**src/rtl/serial_add_ctrl.sv**
```systemverilog
// rtl/serial_add_ctrl.sv - sequencer driving a registered 1-bit full adder LSB-first
//
// Optional feature macro: SERIAL_ADD_SUB_EN (adds 'sub' input for A - B).
//
// Ports:
//   clock       system clock, rising edge
//   reset       synchronous, active-high reset
//   start       add request, sampled only while idle
//   op_a, op_b  WIDTH-bit operands, captured with start
//   sub         (SERIAL_ADD_SUB_EN only) 1 = compute op_a - op_b
//   busy        high from the cycle after acceptance through the done cycle
//   done        one-cycle completion pulse
//   result      WIDTH-bit sum, held until the next completion
//   carry_out   final carry (no-borrow when subtracting), held with result
//   dp_reset_n  datapath reset, ~reset
//   ip1, ip2    operand bits to the datapath, zero outside DRIVE
//   c_in        carry to the datapath, zero outside DRIVE
//   sum_i       datapath registered sum
//   carry_i     datapath registered carry

module serial_add_ctrl #(
  parameter int WIDTH = 8
) (
  input  logic             clock,
  input  logic             reset,
  input  logic             start,
  input  logic [WIDTH-1:0] op_a,
  input  logic [WIDTH-1:0] op_b,
`ifdef SERIAL_ADD_SUB_EN
  input  logic             sub,
`endif
  output logic             busy,
  output logic             done,
  output logic [WIDTH-1:0] result,
  output logic             carry_out,
  output logic             dp_reset_n,
  output logic             ip1,
  output logic             ip2,
  output logic             c_in,
  input  logic             sum_i,
  input  logic             carry_i
);

  // Keep the bit index at least one bit wide so WIDTH=1 still elaborates.
  localparam int IDX_W = (WIDTH > 1) ? $clog2(WIDTH) : 1;
  localparam logic [IDX_W-1:0] LAST_IDX = IDX_W'(WIDTH - 1);

  typedef enum logic [1:0] {
    IDLE,
    DRIVE,
    CAPTURE,
    DONE
  } state_t;

  state_t           state;
  logic [WIDTH-1:0] a_sh;
  logic [WIDTH-1:0] b_sh;
  logic [WIDTH-1:0] res_sh;
  logic             cr;
  logic [IDX_W-1:0] idx;

  logic [WIDTH-1:0] b_load;
  logic             cr_load;
  logic [WIDTH-1:0] res_next;

`ifdef SERIAL_ADD_SUB_EN
  // Two's-complement subtract: invert B and seed the carry with 1.
  assign b_load  = sub ? ~op_b : op_b;
  assign cr_load = sub;
`else
  assign b_load  = op_b;
  assign cr_load = 1'b0;
`endif

  // New sum bit enters at the MSB; after WIDTH captures bit 0 sits at the LSB.
  // Written as a shifted concatenation so WIDTH=1 needs no special case.
  assign res_next = WIDTH'({sum_i, res_sh} >> 1);

  assign dp_reset_n = ~reset;
  assign ip1        = (state == DRIVE) & a_sh[0];
  assign ip2        = (state == DRIVE) & b_sh[0];
  assign c_in       = (state == DRIVE) & cr;

  always_ff @(posedge clock) begin
    if (reset) begin
      state     <= IDLE;
      busy      <= 1'b0;
      done      <= 1'b0;
      result    <= '0;
      carry_out <= 1'b0;
      a_sh      <= '0;
      b_sh      <= '0;
      res_sh    <= '0;
      cr        <= 1'b0;
      idx       <= '0;
    end else begin
      done <= 1'b0;
      case (state)
        IDLE: begin
          if (start) begin
            a_sh   <= op_a;
            b_sh   <= b_load;
            cr     <= cr_load;
            idx    <= '0;
            res_sh <= '0;
            busy   <= 1'b1;
            state  <= DRIVE;
          end
        end
        DRIVE: begin
          state <= CAPTURE;
        end
        CAPTURE: begin
          res_sh <= res_next;
          cr     <= carry_i;
          a_sh   <= a_sh >> 1;
          b_sh   <= b_sh >> 1;
          idx    <= idx + 1'b1;
          if (idx == LAST_IDX) begin
            // Publish straight from the final capture so result is valid in DONE.
            result    <= res_next;
            carry_out <= carry_i;
            done      <= 1'b1;
            state     <= DONE;
          end else begin
            state <= DRIVE;
          end
        end
        DONE: begin
          busy  <= 1'b0;
          state <= IDLE;
        end
        default: begin
          busy  <= 1'b0;
          state <= IDLE;
        end
      endcase
    end
  end

endmodule

```
**config.mk**
```make
export PLATFORM = asap7
export DESIGN_NAME = serial_add_ctrl
export DESIGN_NICKNAME = d
export VERILOG_FILES = /design/src/rtl/serial_add_ctrl.sv
export SDC_FILE = /design/constraint.sdc
export NUM_CORES = 1
export LEC_CHECK = 0
export BUFFER_PORTS_ARGS = -buffer_cell BUFx2_ASAP7_75t_R
export CORE_ASPECT_RATIO = 1.1
export CORE_UTILIZATION = 44
export CORNER = BC
export CTS_CLUSTER_DIAMETER = 25
export DETAILED_ROUTE_END_ITERATION = 6
export HOLD_SLACK_MARGIN = 3.0
export PLACE_DENSITY = 0.7
export SYNTH_ARGS = -nofsm -noshare
export SYNTH_HDL_FRONTEND = slang
export SYNTH_SLANG_ARGS = --single-unit
```
**constraint.sdc**
```tcl
# times in ps, capacitances in fF
create_clock -name clock -period 180 [get_ports clock]
set_input_delay 18 -clock clock [delete_from_list [all_inputs] [get_ports clock]]
set_output_delay 18 -clock clock [all_outputs]
set_load 5 [all_outputs]
```
**asap7_excerpts/config.mk**
```make
# From asap7/config.mk (excerpt)
# A value set with ?= is a default, which the design's own settings replace.
export DONT_USE_CELLS          = *x1p*_ASAP7* *xp*_ASAP7*
export DONT_USE_CELLS          += SDF* ICG*
export MIN_ROUTING_LAYER       ?= M2
export MIN_CLK_ROUTING_LAYER   ?= M4
export MAX_ROUTING_LAYER       ?= M7
```
**asap7_excerpts/tech.lef**
```lef
# From asap7/lef/asap7_tech_1x_201209.lef (excerpt)
LAYER M1
  TYPE ROUTING ;
  DIRECTION VERTICAL ;
  PITCH 0.036 ;
  WIDTH 0.018 ;
END M1
LAYER M2
  TYPE ROUTING ;
  DIRECTION HORIZONTAL ;
  WIDTH 0.018 ;
  PITCH 0.045 0.036 ;
END M2
LAYER M3
  TYPE ROUTING ;
  DIRECTION VERTICAL ;
  PITCH 0.036 ;
  WIDTH 0.018 ;
END M3
LAYER M4
  TYPE ROUTING ;
  DIRECTION HORIZONTAL ;
  PITCH 0.048 ;
  WIDTH 0.024 ;
END M4
LAYER M5
  TYPE ROUTING ;
  DIRECTION VERTICAL ;
  PITCH 0.048 ;
  WIDTH 0.024 ;
END M5
LAYER M6
  TYPE ROUTING ;
  DIRECTION HORIZONTAL ;
  PITCH 0.064 ;
  WIDTH 0.032 ;
END M6
LAYER M7
  TYPE ROUTING ;
  DIRECTION VERTICAL ;
  PITCH 0.064 ;
  WIDTH 0.032 ;
  TYPE ROUTING ;
  DIRECTION VERTICAL ;
END M7
# From asap7/lef/asap7sc7p5t_28_R_1x_220121a.lef (excerpt)
SITE asap7sc7p5t
  CLASS CORE ;
  SIZE 0.054 BY 0.270 ;
END asap7sc7p5t
```
**asap7_excerpts/setRC.tcl**
```tcl
# From asap7/setRC.tcl (excerpt)
# kohm/um and fF/um, for estimates until the routed wires are extracted.
set_layer_rc -layer M2 -resistance 4.62311E-02 -capacitance 1.84542E-01
set_layer_rc -layer M3 -resistance 3.63251E-02 -capacitance 1.53955E-01
set_layer_rc -layer M4 -resistance 2.03083E-02 -capacitance 1.89434E-01
set_layer_rc -layer M5 -resistance 1.93005E-02 -capacitance 1.71593E-01
set_layer_rc -layer M6 -resistance 1.18619E-02 -capacitance 1.76146E-01
set_layer_rc -layer M7 -resistance 1.25311E-02 -capacitance 1.47030E-01
set_wire_rc -signal -resistance 3.23151E-02 -capacitance 1.73323E-01
set_wire_rc -clock -resistance 5.13971E-02 -capacitance 1.44549E-01
```
**asap7_excerpts/cells.lib**
```liberty
/* An excerpt, not the whole library; the values are those that the flow read. It holds, for a
   selection of cell families, the type with the most instances after synthesis of run 1. It also
   covers part of the worst setup path after synthesis of run 1. Some of that path's arcs have their
   delay table, with only the index points near the path's slews and loads. The other tables are
   samples, cut to their first index points. Units and nominal conditions, the same in each file,
   are given once. Other cells, attributes and tables are omitted. */
/* asap7/lib/NLDM/asap7sc7p5t_INVBUF_RVT_FF_nldm_220122.lib.gz */
library (asap7sc7p5t_INVBUF_RVT_FF_nldm_211120) {
  delay_model : table_lookup;
  capacitive_load_unit (1,ff);
  leakage_power_unit : "1pW";
  time_unit : "1ps";
  voltage_unit : "1V";
  nom_temperature : 0;
  nom_voltage : 0.77;
  operating_conditions (PVT_0P77V_0C) {
    process : 1;
    temperature : 0;
    voltage : 0.77;
  }
  lu_table_template (delay_template_7x7_x1) {
    variable_1 : input_net_transition;
    variable_2 : total_output_net_capacitance;
  }
  cell (BUFx6f_ASAP7_75t_R) {
    area : 0.1458;
    pin (Y) {
      direction : output;
      function : "A";
      timing () {
        related_pin : "A";
        timing_sense : positive_unate;
        timing_type : combinational;
        cell_rise (delay_template_7x7_x1) {
          index_1 ("10, 20, 40, 80");
          index_2 ("2.88, 5.76");
          values ( \
            "12.7552, 14.4453", \
            "15.2904, 17.0001", \
            "18.7636, 20.5212", \
            "23.2679, 25.1298" \
          );
        }
        cell_fall (delay_template_7x7_x1) {
          index_1 ("10, 20, 40");
          index_2 ("2.88, 5.76, 11.52, 23.04");
          values ( \
            "13.3651, 14.9841, 17.745, 22.5971", \
            "16.4406, 18.0847, 20.795, 25.6444", \
            "20.8547, 22.59, 25.426, 30.38" \
          );
        }
      }
    }
    pin (A) {
      direction : input;
      capacitance : 1.33316;
    }
  }
  cell (INVx1_ASAP7_75t_R) {
    area : 0.04374;
    leakage_power () {
      value : 32.6162;
    }
    pin (Y) {
      direction : output;
      function : "!A";
    }
    pin (A) {
      direction : input;
      capacitance : 0.683716;
    }
  }
  cell (INVx6_ASAP7_75t_R) {
    area : 0.11664;
    pin (Y) {
      direction : output;
      function : "!A";
      timing () {
        related_pin : "A";
        timing_sense : negative_unate;
        timing_type : combinational;
        cell_rise (delay_template_7x7_x1) {
          index_1 ("5, 10, 20, 40");
          index_2 ("5.76, 11.52, 23.04");
          values ( \
            "5.78069, 8.4546, 13.6295", \
            "7.34842, 10.0956, 15.4003", \
            "9.58456, 13.2167, 18.8423", \
            "12.6889, 17.5425, 24.853" \
          );
        }
      }
    }
    pin (A) {
      direction : input;
      capacitance : 3.86653;
    }
  }
}
/* asap7/lib/NLDM/asap7sc7p5t_OA_RVT_FF_nldm_211120.lib.gz */
library (asap7sc7p5t_OA_RVT_FF_nldm_211120) {
  lu_table_template (delay_template_7x7_x1) {
    variable_1 : input_net_transition;
    variable_2 : total_output_net_capacitance;
  }
  cell (OA211x2_ASAP7_75t_R) {
    area : 0.11664;
    pin (Y) {
      direction : output;
      function : "(A1 * B * C) + (A2 * B * C)";
      timing () {
        related_pin : "A2";
        timing_sense : positive_unate;
        timing_type : combinational;
        cell_rise (delay_template_7x7_x1) {
          index_1 ("5, 10");
          index_2 ("1.44, 2.88");
          values ( \
            "18.9111, 21.8162", \
            "20.1129, 22.9737" \
          );
        }
      }
    }
    pin (A1) {
      direction : input;
      capacitance : 0.541166;
    }
    pin (A2) {
      direction : input;
      capacitance : 0.570419;
    }
    pin (B) {
      direction : input;
      capacitance : 0.437017;
    }
    pin (C) {
      direction : input;
      capacitance : 0.447261;
    }
  }
  cell (OA21x2_ASAP7_75t_R) {
    area : 0.10206;
    leakage_power () {
      value : 118.393;
    }
    pin (Y) {
      direction : output;
      function : "(A1 * B) + (A2 * B)";
    }
    pin (A1) {
      direction : input;
      capacitance : 0.618357;
    }
    pin (A2) {
      direction : input;
      capacitance : 0.64849;
    }
    pin (B) {
      direction : input;
      capacitance : 0.636321;
    }
  }
}
/* asap7/lib/NLDM/asap7sc7p5t_SIMPLE_RVT_FF_nldm_211120.lib.gz */
library (asap7sc7p5t_SIMPLE_RVT_FF_nldm_250407) {
  lu_table_template (delay_template_7x7) {
    variable_1 : input_net_transition;
    variable_2 : total_output_net_capacitance;
  }
  power_lut_template (power_template_7x7) {
    variable_1 : input_transition_time;
    variable_2 : total_output_net_capacitance;
  }
  cell (AND5x2_ASAP7_75t_R) {
    area : 0.2916;
    pin (Y) {
      direction : output;
      function : "(A * B * C * D * E)";
      timing () {
        related_pin : "D";
        timing_sense : positive_unate;
        timing_type : combinational;
        cell_rise (delay_template_7x7) {
          index_1 ("5, 10");
          index_2 ("5.76, 11.52");
          values ( \
            "35.7028, 44.7814", \
            "36.7205, 45.7916" \
          );
        }
      }
    }
    pin (A) {
      direction : input;
      capacitance : 1.08663;
    }
    pin (B) {
      direction : input;
      capacitance : 1.0386;
    }
    pin (C) {
      direction : input;
      capacitance : 1.07039;
    }
    pin (D) {
      direction : input;
      capacitance : 1.03709;
    }
    pin (E) {
      direction : input;
      capacitance : 1.02537;
    }
  }
  cell (NAND2x1_ASAP7_75t_R) {
    area : 0.08748;
    cell_leakage_power : 73.0228;
    leakage_power () {
      value : 73.0228;
    }
    pin (Y) {
      direction : output;
      function : "(!A) + (!B)";
      internal_power () {
        related_pin : "B";
        rise_power (power_template_7x7) {
          index_1 ("5, 10");
          index_2 ("0.72, 1.44");
          values ( \
            "0.258992, 0.283162", \
            "0.236216, 0.257186" \
          );
        }
      }
    }
    pin (A) {
      direction : input;
      capacitance : 1.07898;
    }
    pin (B) {
      direction : input;
      capacitance : 1.08055;
    }
  }
}
/* asap7/lib/NLDM/asap7sc7p5t_SEQ_RVT_FF_nldm_220123.lib */
library (asap7sc7p5t_SEQ_RVT_FF_nldm_220123) {
  lu_table_template (delay_template_7x7) {
    variable_1 : input_net_transition;
    variable_2 : total_output_net_capacitance;
  }
  power_lut_template (passive_power_template_7x1) {
    variable_1 : input_transition_time;
  }
  cell (DFFHQNx1_ASAP7_75t_R) {
    area : 0.2916;
    leakage_power () {
      value : 150.698;
    }
    pin (QN) {
      direction : output;
      function : "IQN";
      timing () {
        related_pin : "CLK";
        timing_sense : non_unate;
        timing_type : rising_edge;
        cell_fall (delay_template_7x7) {
          index_1 ("5, 10");
          index_2 ("0.72, 1.44");
          values ( \
            "32.221, 35.789", \
            "33.746, 37.3171" \
          );
        }
      }
    }
    pin (CLK) {
      direction : input;
      capacitance : 0.52201;
      internal_power () {
        when : "(!D * !QN)";
        fall_power (passive_power_template_7x1) {
          index_1 ("5, 10, 20");
          values ( \
            "0.729938, 0.724046, 0.718802" \
          );
        }
      }
    }
    pin (D) {
      direction : input;
      capacitance : 0.62135;
    }
    ff (IQN,IQNN) {
      clocked_on : "CLK";
      next_state : "!D";
    }
  }
}
```
## The excerpt's cells in the synthesized netlist of run 1

Instances and area:

| library cell | number | area (µm²) |
|---|---|---|
| DFFHQNx1 | 40 | 11.664 |
| NAND2x1 | 23 | 2.012 |
| INVx1 | 19 | 0.831 |
| OA21x2 | 18 | 1.837 |
| OA211x2 | 9 | 1.050 |
| BUFx6f | 3 | 0.437 |
| AND5x2 | 1 | 0.292 |
| INVx6 | 1 | 0.117 |
| other types (17) | 65 | 7.932 |
| all cells | 179 | 26.171 |

## Slew, load and delay along the worst setup path after synthesis of run 1

OpenSTA, ideal clock, no wires.

| launch | value |
|---|---|
| path type | register -> register |
| clock arrival at the launching flip-flop | 0.0 ps |

Arc by arc:

| library cell | arc | transitions | slew at the input (ps) | fanout | load (fF) | arc delay (ps) | arrival at the output (ps) |
|---|---|---|---|---|---|---|---|
| DFFHQNx1 | CLK to QN | rise to fall | 0.0 | 1 | 1.33 | 33.7 | 33.7 |
| BUFx6f | A to Y | fall to fall | 16.7 | 8 | 8.55 | 18.4 | 52.1 |
| INVx6 | A to Y | fall to rise | 10.9 | 5 | 5.54 | 7.4 | 59.5 |
| AND5x2 | D to Y | rise to rise | 8.7 | 9 | 9.96 | 43.1 | 102.6 |
| BUFx6f | A to Y | rise to rise | 36.9 | 10 | 5.71 | 19.9 | 122.5 |
| OA211x2 | A2 to Y | rise to rise | 10.0 | 1 | 0.62 | 18.5 | 141.0 |

| at the end point | value |
|---|---|
| arrival | 141.0 ps |
| required time | 164.8 ps |
| slack | 23.7 ps |

==> impl_metrics.toml, run 1 <==
[run_status]
status = "complete, no violations"

[power]
peakVddDrop_v = 0.007520
leakage_nw = 18.45
p_per_area_mw_per_mm2 = 22160
pwr-share-clk_pct = 34.8
combPwrFrac_pct = 14.5
switchingPower_uw = 193.1
intPower_uw = 522.8
p_sw_share_pct = 26.97
pwr-share-seq_pct = 50.7

[route]
wl_m4_um = 38
drc = 0
post_drt_wl_per_cell_um = 1.423
via_per_inst = 5.925
drt-m2-wl_um = 169
vias = 1736
m3WireLength_um = 189
first_iter_violations = 28
wirelength_um = 417
drt_first_pass_iters = 3
ant_nets = 0

[cts]
cts_sinks = 40
htree_levels = 2
path_clk_slew_ps = 31
clk_path_buf_depth = 2
insertion_delay_ps = 41
tritoncts = "built"
cts_buffers = 5
cts-root-buf = "BUFx2"

[worst_setup_path]
cpPeakStageDelay_ps = 47
cp.required_ps = 162
timing.critical_path.buf_inv = 2
cp_num_cells = 4
cp-end-kind = "output pin"
critical_path_class = "reg -> out"
rr_startpoint = "state[1]"
crit_chain = "BUFx3 -> NAND2x2 -> NOR2x1 -> BUFx2"
r2r.worst_path.cells = 5
rr_endpoint = "idx[1]"
critPathCapture = "ip1"
worstPathArrival_ps = 154
start_kind = "register"
slowest_stage = "DFFHQNx2"
cp-startpoint = "state[1]"
critPathMaxFanout = 7
cp_top_family = "flip-flops"
r2r_setup_slack_ps = 12

[floorplanning]
die_y_um = 10.09
dieWidth_um = 9.353
core_area_um2 = 57.08
row_count = 29
pin_count = 36
die_area_um2 = 94.35
initial_core_util_pct = 45.85

[synthesis]
ys.warnings.count = 1
syn_avg_cell_area_um2 = 0.1462
synth_cell_type_count = 25
synth_fp_nets = 200
synth_seq_cells = 40
yosysSeqAreaShare_pct = 44.57
netlist_area_um2 = 26.17
synthCells = 179

[sta]
finalCritPeriodShare_pct = 95.74
post-route-min-period_ps = 172.3
tns_ps = 0
timing.hold.ws_ps = 5.989
hold_viol_final = 0
drv_slew = 0
rsz0062_at_grt = "false"
setup_violations = 0
worst_pin_slew_ps = 106.0
timing.fmax_ghz = 5.803
skew_ps = 3.973
max-slew-margin-rel_pct = 66.88
postLayoutSetupSlackWorst_ps = 7.664

[final_layout]
antenna_cells = 0
final_area_um2 = 32.31
finalCoreUtilization_pct = 56.60
finalNetCount = 255
area_growth_syn_to_layout_pct = 23.45
layout.cells.most_common = "BUFx2"
final_cell_mix = "BUFx2, DFFHQNx1, NAND2x1, INVx1, OA21x2"
drive_gt1_share_pct = 49.36

[placement]
gp_congestion = 0.5019
dp_hpwl_um = 283.4
pre_cts_ws_ps = 13.69
port_buffers = 35
placed_area_um2 = 29.74

[grt]
grt_pass1_vias = 1745
grt_max_degree = 25
grt-ovfl-total = 0
grt_usage_pct = 5.974
grt_pass1_wl_um = 726

[hold_path]
hold_path_class = "in -> reg"

[run]
cap_viol_max_count = 0
-- final cells by class --
| cell class | instances | area [µm²] |
|---|---|---|
| fill | 300 | 24.77 |
| tap | 58 | 1.691 |
| inverter | 21 | 1.035 |
| multi-input combinational | 105 | 12.33 |
| sequential | 40 | 11.69 |
| clock inverter | 2 | 0.1895 |
| timing repair buffer | 61 | 4.564 |
| clock buffer | 6 | 0.8019 |
-- cells by family after synthesis --
family | count (synthesis) | share of synthesized area (%)
flip-flops | 40 | 44.57
buffers and inverters | 34 | 8.524
AO/OA/AOI/OAI | 57 | 29.75
AND/OR/NAND/NOR | 48 | 17.16
-- synthesized netlist by cell type (all sizes together) --
cell type / n / area (µm²)
AO32: 1 / 0.1166
OR2: 1 / 0.08748
OA211: 9 / 1.050
DFFHQN: 40 / 11.66
NAND2: 24 / 2.158
INV: 21 / 1.035
OA21: 18 / 1.837
AO21: 2 / 0.1750
OR3: 3 / 0.2624
AND3: 3 / 0.2624
OAI22: 7 / 1.021
AOI21: 3 / 0.3499
AOI221: 14 / 2.858
BUF: 13 / 1.196
NOR2: 3 / 0.2624
OR5: 1 / 0.1166
AO22: 2 / 0.2624
OAI21: 1 / 0.1166
AND2: 12 / 1.050
AND5: 1 / 0.2916
-- how the worst min path moves through the flow --
stage / from / endpoint / slack [ps] / cells past startpoint
finish: op_a[5] / a_sh[5] / 6 / 4
global route: op_a[1] / a_sh[1] / 4 / 4
CTS: op_a[5] / a_sh[5] / 5 / 4
detailed placement: op_a[1] / a_sh[1] / 40 / 3
global placement: op_a[2] / a_sh[2] / 40 / 3
floorplan: op_b[0] / b_sh[0] / 26 / 2
-- flip-flops by register name (all words and copies together), names as in the netlist, 2 cells and up --
register  cells
idx           3
state         2
res_sh        7
a_sh          8
b_sh          8
result        8
-- tightest hold or removal path, delay by kind of cell --
| kind | cells | cell delay (ps) |
|---|---|---|
| simple gates | 1 | 8 |
| compound gates | 1 | 11 |
| buf+inv | 2 | 23 |
-- layer usage --
metal  share of wire, %  GRT usage (%)
M2                   41          12.08
M3                   45          11.56
M4                  9.1          3.162
M5                  4.6          2.530
M6                    0              0
M7                    0              0
-- through the flow --
stage,total power [mW],std cells
2_1_floorplan,0.4522,179
3_3_place_gp,0.4692,265
3_5_place_dp,0.4691,265
4_1_cts,0.7181,293
5_1_grt,0.7332,293
6_report,0.7159,293
-- power by group through the flow --
stage / registers [mW] / logic, mW / clock network [mW]
global route: 0.364 / 0.109 / 0.260
global placement: 0.377 / 0.0920 / 0
CTS: 0.363 / 0.104 / 0.251
finish: 0.363 / 0.104 / 0.249
floorplan: 0.374 / 0.0783 / 0
detailed placement: 0.377 / 0.0922 / 0
-- repair_timing --
action	4_1_cts	5_1_grt
hold buffers	18	0
resized for setup	2	1
setup endpoints to repair	2	2
hold endpoints to repair	18	0
setup buffers	2	0
Power figures use the tool's default switching activity.
==> inputs of run 2 (changes only) <==
==> constraint.sdc (replaced) <==
# times in ps, capacitances in fF
create_clock -name clock -period 170 [get_ports clock]
set_input_delay 17 -clock clock [delete_from_list [all_inputs] [get_ports clock]]
set_output_delay 17 -clock clock [all_outputs]
set_load 5 [all_outputs]
==> impl_metrics.toml, run 2 (synthesis gave the netlist of run 1 again) <==
[floorplanning]
dieWidth_um = 9.353
core_area_um2 = 57.08
die_area_um2 = 94.35
die_y_um = 10.09
pin_count = 36
row_count = 29
initial_core_util_pct = 45.85

[sta]
setup_violations = 0
rsz0062_at_grt = "true"
hold_viol_final = 0
timing.fmax_ghz = 5.992
worst_pin_slew_ps = 58.24
max-slew-margin-rel_pct = 81.80
post-route-min-period_ps = 166.9
finalCritPeriodShare_pct = 98.17
skew_ps = 3.292
tns_ps = 0
drv_slew = 0

[cts]
cts_buffers = 5
insertion_delay_ps = 40
clk_path_buf_depth = 2
tritoncts = "built"
path_clk_slew_ps = 30
cts_sinks = 40
htree_levels = 2
cts-root-buf = "BUFx2"

[power]
p_per_area_mw_per_mm2 = 22780
pwr-share-clk_pct = 33.4
leakage_nw = 19.36
intPower_uw = 554.9
combPwrFrac_pct = 15.3
p_sw_share_pct = 26.14
pwr-share-seq_pct = 51.3
switchingPower_uw = 196.4
peakVddDrop_v = 0.004209

[grt]
grt_max_degree = 25
grt-ovfl-total = 0
grt_usage_pct = 5.937
grt_pass1_vias = 1763
grt_pass1_wl_um = 731

[placement]
dp_hpwl_um = 296
gp_congestion = 0.5045
placed_area_um2 = 30.27
port_buffers = 35

[route]
wirelength_um = 431
vias = 1751
post_drt_wl_per_cell_um = 1.441
drt_first_pass_iters = 2
via_per_inst = 5.856
ant_nets = 0
drc = 0
first_iter_violations = 16

[final_layout]
drive_gt1_share_pct = 50.62
antenna_cells = 0
regArea_um2 = 11.69
reg.largest.list = "a_sh: 8 flops, b_sh: 8 flops, result: 8 flops"
layout.cells.most_common = "BUFx2"
final_cell_mix = "BUFx2, DFFHQNx1, NAND2x1, INVx1, OA21x2"
area_growth_syn_to_layout_pct = 26.02
final_area_um2 = 32.98
nFillCells = 310
multi_input_area_um2 = 12.44
finalNetCount = 261

[run]
cap_viol_max_count = 0

[worst_setup_path]
crit_chain = "NAND2x2 -> NOR2x1 -> BUFx3"
critical_path_class = "reg -> out"
cp-end-kind = "output pin"
slowest_stage = "DFFHQNx2"
critPathMaxFanout = 6
cp.required_ps = 153
worstPathArrival_ps = 150
start_kind = "register"
cpPeakStageDelay_ps = 63

[hold_path]
hold_path_class = "in -> reg"

[run_status]
status = "complete, no violations"
==> run 2: path summary, 6_finish.rpt <==
path | cells past startpoint | start | slack [ps] | to
min | 4 | op_b[4] | 5 | b_sh[4]
max | 3 | state[1] | 3 | ip1
min reg2reg | 1 | b_sh[3] | 44 | b_sh[3]
max reg2reg | 4 | state[1] | 6 | carry_out
==> run 2: layer usage <==
layer | global-route usage (%) | up-vias | routed length [µm]
M1 | - | 743 | -
M2 | 11.55 | 926 | 170
M3 | 12.20 | 63 | 207
M4 | 3.075 | 19 | 36
M5 | 2.162 | 0 | 17
M6 | 0 | 0 | 0
M7 | 0 | - | 0
==> run 2: worst max-delay path: cells and delay by family (launching register included) <==
kind | cells | cell delay [ps]
flops | 1 | 63
simple gates | 2 | 27
buf+inv | 1 | 18
==> run 2: layout make-up <==
type / count / area share (%)
multi-input cells: 106 / 37.71
flip-flops and latches: 40 / 35.46
repair buffers: 66 / 15.74
well taps: 58 / 5.128
inverters: 21 / 3.139
clock buffers: 7 / 2.520
clock inverters: 1 / 0.3095
==> run 2: per-stage QoR <==
step	setup slack (ps)	utilization (%)	cells	hold slack, ps	total power, mW
floorplan	13.74	-	179	25.19	0.4788
global placement	11.71	53.03	269	38.51	0.5007
detailed placement	10.65	53.03	269	38.73	0.5007
CTS	0.9768	57.57	298	5.163	0.7532
global route	-4.658	57.78	299	4.206	0.7703
finish	3.116	57.78	299	5.479	0.7513
==> run 2: repair_timing <==
action,CTS,global route
gates resized for setup,4,1
hold buffers,19,0
gates cloned,0,1
pin swaps,1,2
setup buffers,3,0
hold endpoints to repair,20,0
setup endpoints to repair,3,18
==> run 2: power groups by stage <==
stage,registers [mW],clock network [mW],logic [mW]
final,0.385,0.251,0.115
after global routing,0.386,0.263,0.120
after CTS,0.385,0.253,0.115
after detailed placement,0.399,0,0.102
after global placement,0.399,0,0.102
after floorplan,0.396,0,0.0829
==> inputs of run 3 (changes only) <==
--- a/config.mk
+++ b/config.mk
@@ -5,6 +5,7 @@
 export SDC_FILE = /design/constraint.sdc
 export NUM_CORES = 1
 export LEC_CHECK = 0
+export ABC_AREA = 1
 export BUFFER_PORTS_ARGS = -buffer_cell BUFx2_ASAP7_75t_R
 export CORE_ASPECT_RATIO = 1.1
 export CORE_UTILIZATION = 44
@@ -12,7 +13,7 @@
 export CTS_CLUSTER_DIAMETER = 25
 export DETAILED_ROUTE_END_ITERATION = 6
 export HOLD_SLACK_MARGIN = 3.0
-export PLACE_DENSITY = 0.7
+export PLACE_DENSITY = 0.69
 export SYNTH_ARGS = -nofsm -noshare
 export SYNTH_HDL_FRONTEND = slang
 export SYNTH_SLANG_ARGS = --single-unit
==> impl_metrics.toml, run 3 <==
[route]
post_drt_wl_per_cell_um = 1.369
ant_nets = 0
drt-m2-wl_um = 221
via_per_inst = 5.663
vias = 2135
drc = 0
drt_first_pass_iters = 4
first_iter_violations = 37
maxUsedRoutingLayer = "M5"
m3WireLength_um = 234
wirelength_um = 516
wl_m4_um = 26

[final_layout]
nFillCells = 411
final_cell_mix = "BUFx2, INVx1, NOR2x1, DFFHQNx1, AO21x1"
finalNetCount = 334
drive_gt1_share_pct = 27.16
antenna_cells = 0
area_growth_syn_to_layout_pct = 20.30
reg.largest.list = "a_sh: 8 flops, b_sh: 8 flops, result: 8 flops"
layout.cells.most_common = "BUFx2"

[power]
peakVddDrop_v = 0.005190
p_per_area_mw_per_mm2 = 18480
leakage_nw = 21.45
p_total_uw = 708.8

[cts]
cts_buffers = 5
insertion_delay_ps = 38
clk_path_buf_depth = 2
tritoncts = "built"
cts_sinks = 40
cts-root-buf = "BUFx2"
htree_levels = 2
path_clk_slew_ps = 26

[synthesis]
async_reset_ff_share_pct = 0
yosysTopAreaCell = "DFFHQNx1"
synth_cell_type_count = 21
synth_ff_type = "DFFHQNx1"
netlist_area_um2 = 31.89
syn_avg_cell_area_um2 = 0.1260
synthCells = 253
ys.warnings.count = 1
synth_area_leaders = "DFFHQNx1, NOR2x1, NOR3x1, AOI21x1, AO21x1"
yosys.area.top_type_share_pct = 36.58
synth_most_common_cell = "INVx1"
synth_seq_cells = 40
synth_fp_nets = 274
synthTopCellsByCount = "INVx1, NOR2x1, DFFHQNx1"
yosysSeqAreaShare_pct = 36.58

[sta]
tns_ps = 0
hold_viol_final = 0
drv_slew = 0
max-slew-margin-rel_pct = 75.03
setup_violations = 0
worst_pin_slew_ps = 79.92
post-route-min-period_ps = 164.5
timing.fmax_ghz = 6.081
rsz0062_at_grt = "false"
finalCritPeriodShare_pct = 96.74
skew_ps = 2.791

[floorplanning]
dieWidth_um = 10.12
row_count = 32
die_y_um = 10.93
core_area_um2 = 69.52
pin_count = 36
die_area_um2 = 110.5
initial_core_util_pct = 45.87

[worst_setup_path]
start_kind = "register"
critPathMaxFanout = 6
r2r.worst_path.cells = 6
worstPathArrival_ps = 147
cp.required_ps = 153
critical_path_class = "reg -> out"
cp-end-kind = "output pin"
r2r_setup_slack_ps = 9

[placement]
dp_hpwl_um = 368.9
port_buffers = 35
gp_congestion = 0.5139

[hold_path]
hold_path_class = "in -> reg"
hold_path_depth = 5

[run_status]
status = "complete, no violations"

[run]
cap_viol_max_count = 0

[grt]
grt_max_degree = 31
grt_pass1_wl_um = 878
grt-ovfl-total = 0
grt_pass1_vias = 2083
grt_usage_pct = 6.115
-- run 3: cell types whose count changed after synthesis, moves of 9 or more --
cell      before  now
AO21x1         2   22
NAND3x1        0    9
INVx1         19   42
OA211x2        9    0
AOI221x1      14    0
AND2x2        12    1
OA21x2        18    3
NOR2x1         3   41
AOI21x1        3   21
NOR3x1         0   16
-- run 3: critical path: stages, from the launching register on --
cell and delay (ps):
DFFHQNx1 49, BUFx3 22, AND3x1 18, BUFx2 19
-- run 3: cells by family (layout without fill, tap and decap cells) --
logic type / count (synthesis) / count (layout) / share of synthesized area (%)
AO/OA/AOI/OAI: 60 / 60 / 20.71
buffers and inverters: 60 / 120 / 11.11
flip-flops: 40 / 40 / 36.58
AND/OR/NAND/NOR: 93 / 93 / 31.60
-- run 3: area by class of cell --
type,count,area [µm²],share of cell area (%)
Timing Repair Buffer,69,5.540,14.44
Tap cell,64,1.866,4.865
Clock buffer,7,0.5978,1.558
Inverter,44,1.997,5.207
Sequential cell,40,11.68,30.44
Multi-Input combinational cell,153,16.68,43.48
-- run 3: timing repair --
action / in CTS / in global routing
setup endpoints to repair: 3 / 6
endpoints found under the hold margin: 15 / 3
gates resized for setup: 3 / 0
setup buffers: 1 / 2
hold buffers: 14 / 3
-- run 3: power by group --
group / switching (mW) / internal (mW)
Clock: 0.113 / 0.0681
Sequential: 0.0112 / 0.373
Combinational: 0.0834 / 0.0608
Total: 0.207 / 0.502
-- run 3: metal layers --
metal | vias to the layer above | GRT usage (%)
M1 | 915 | -
M2 | 1117 | 13.40
M3 | 72 | 11.53
M4 | 31 | 2.098
M5 | 0 | 2.965
M6 | 0 | 0
M7 | - | 0
-- run 3: stage by stage --
stage | hold slack [ps] | cell area, µm² | setup slack, ps | std cells | utilization (%)
final | 3.709 | 38.36 | 5.542 | 377 | 55.18
after global routing | 3.943 | 38.36 | 0.3939 | 377 | 55.18
after CTS | 3.006 | 37.97 | 3.237 | 372 | 54.61
after detailed placement | 35.00 | 36.30 | 9.748 | 351 | 52.22
after global placement | 34.83 | 36.30 | 11.89 | 351 | 52.22
after floorplan | 19.79 | 31.89 | 19.63 | 253 | -
-- run 3: path summary, 6_finish.rpt --
kind | startpoint | end
worst max-delay path | state[1] | ip2
worst min-delay path | op_a[2] | a_sh[2]
worst max register to register | state[0] | result[1]
worst min register to register | result[7] | result[7]
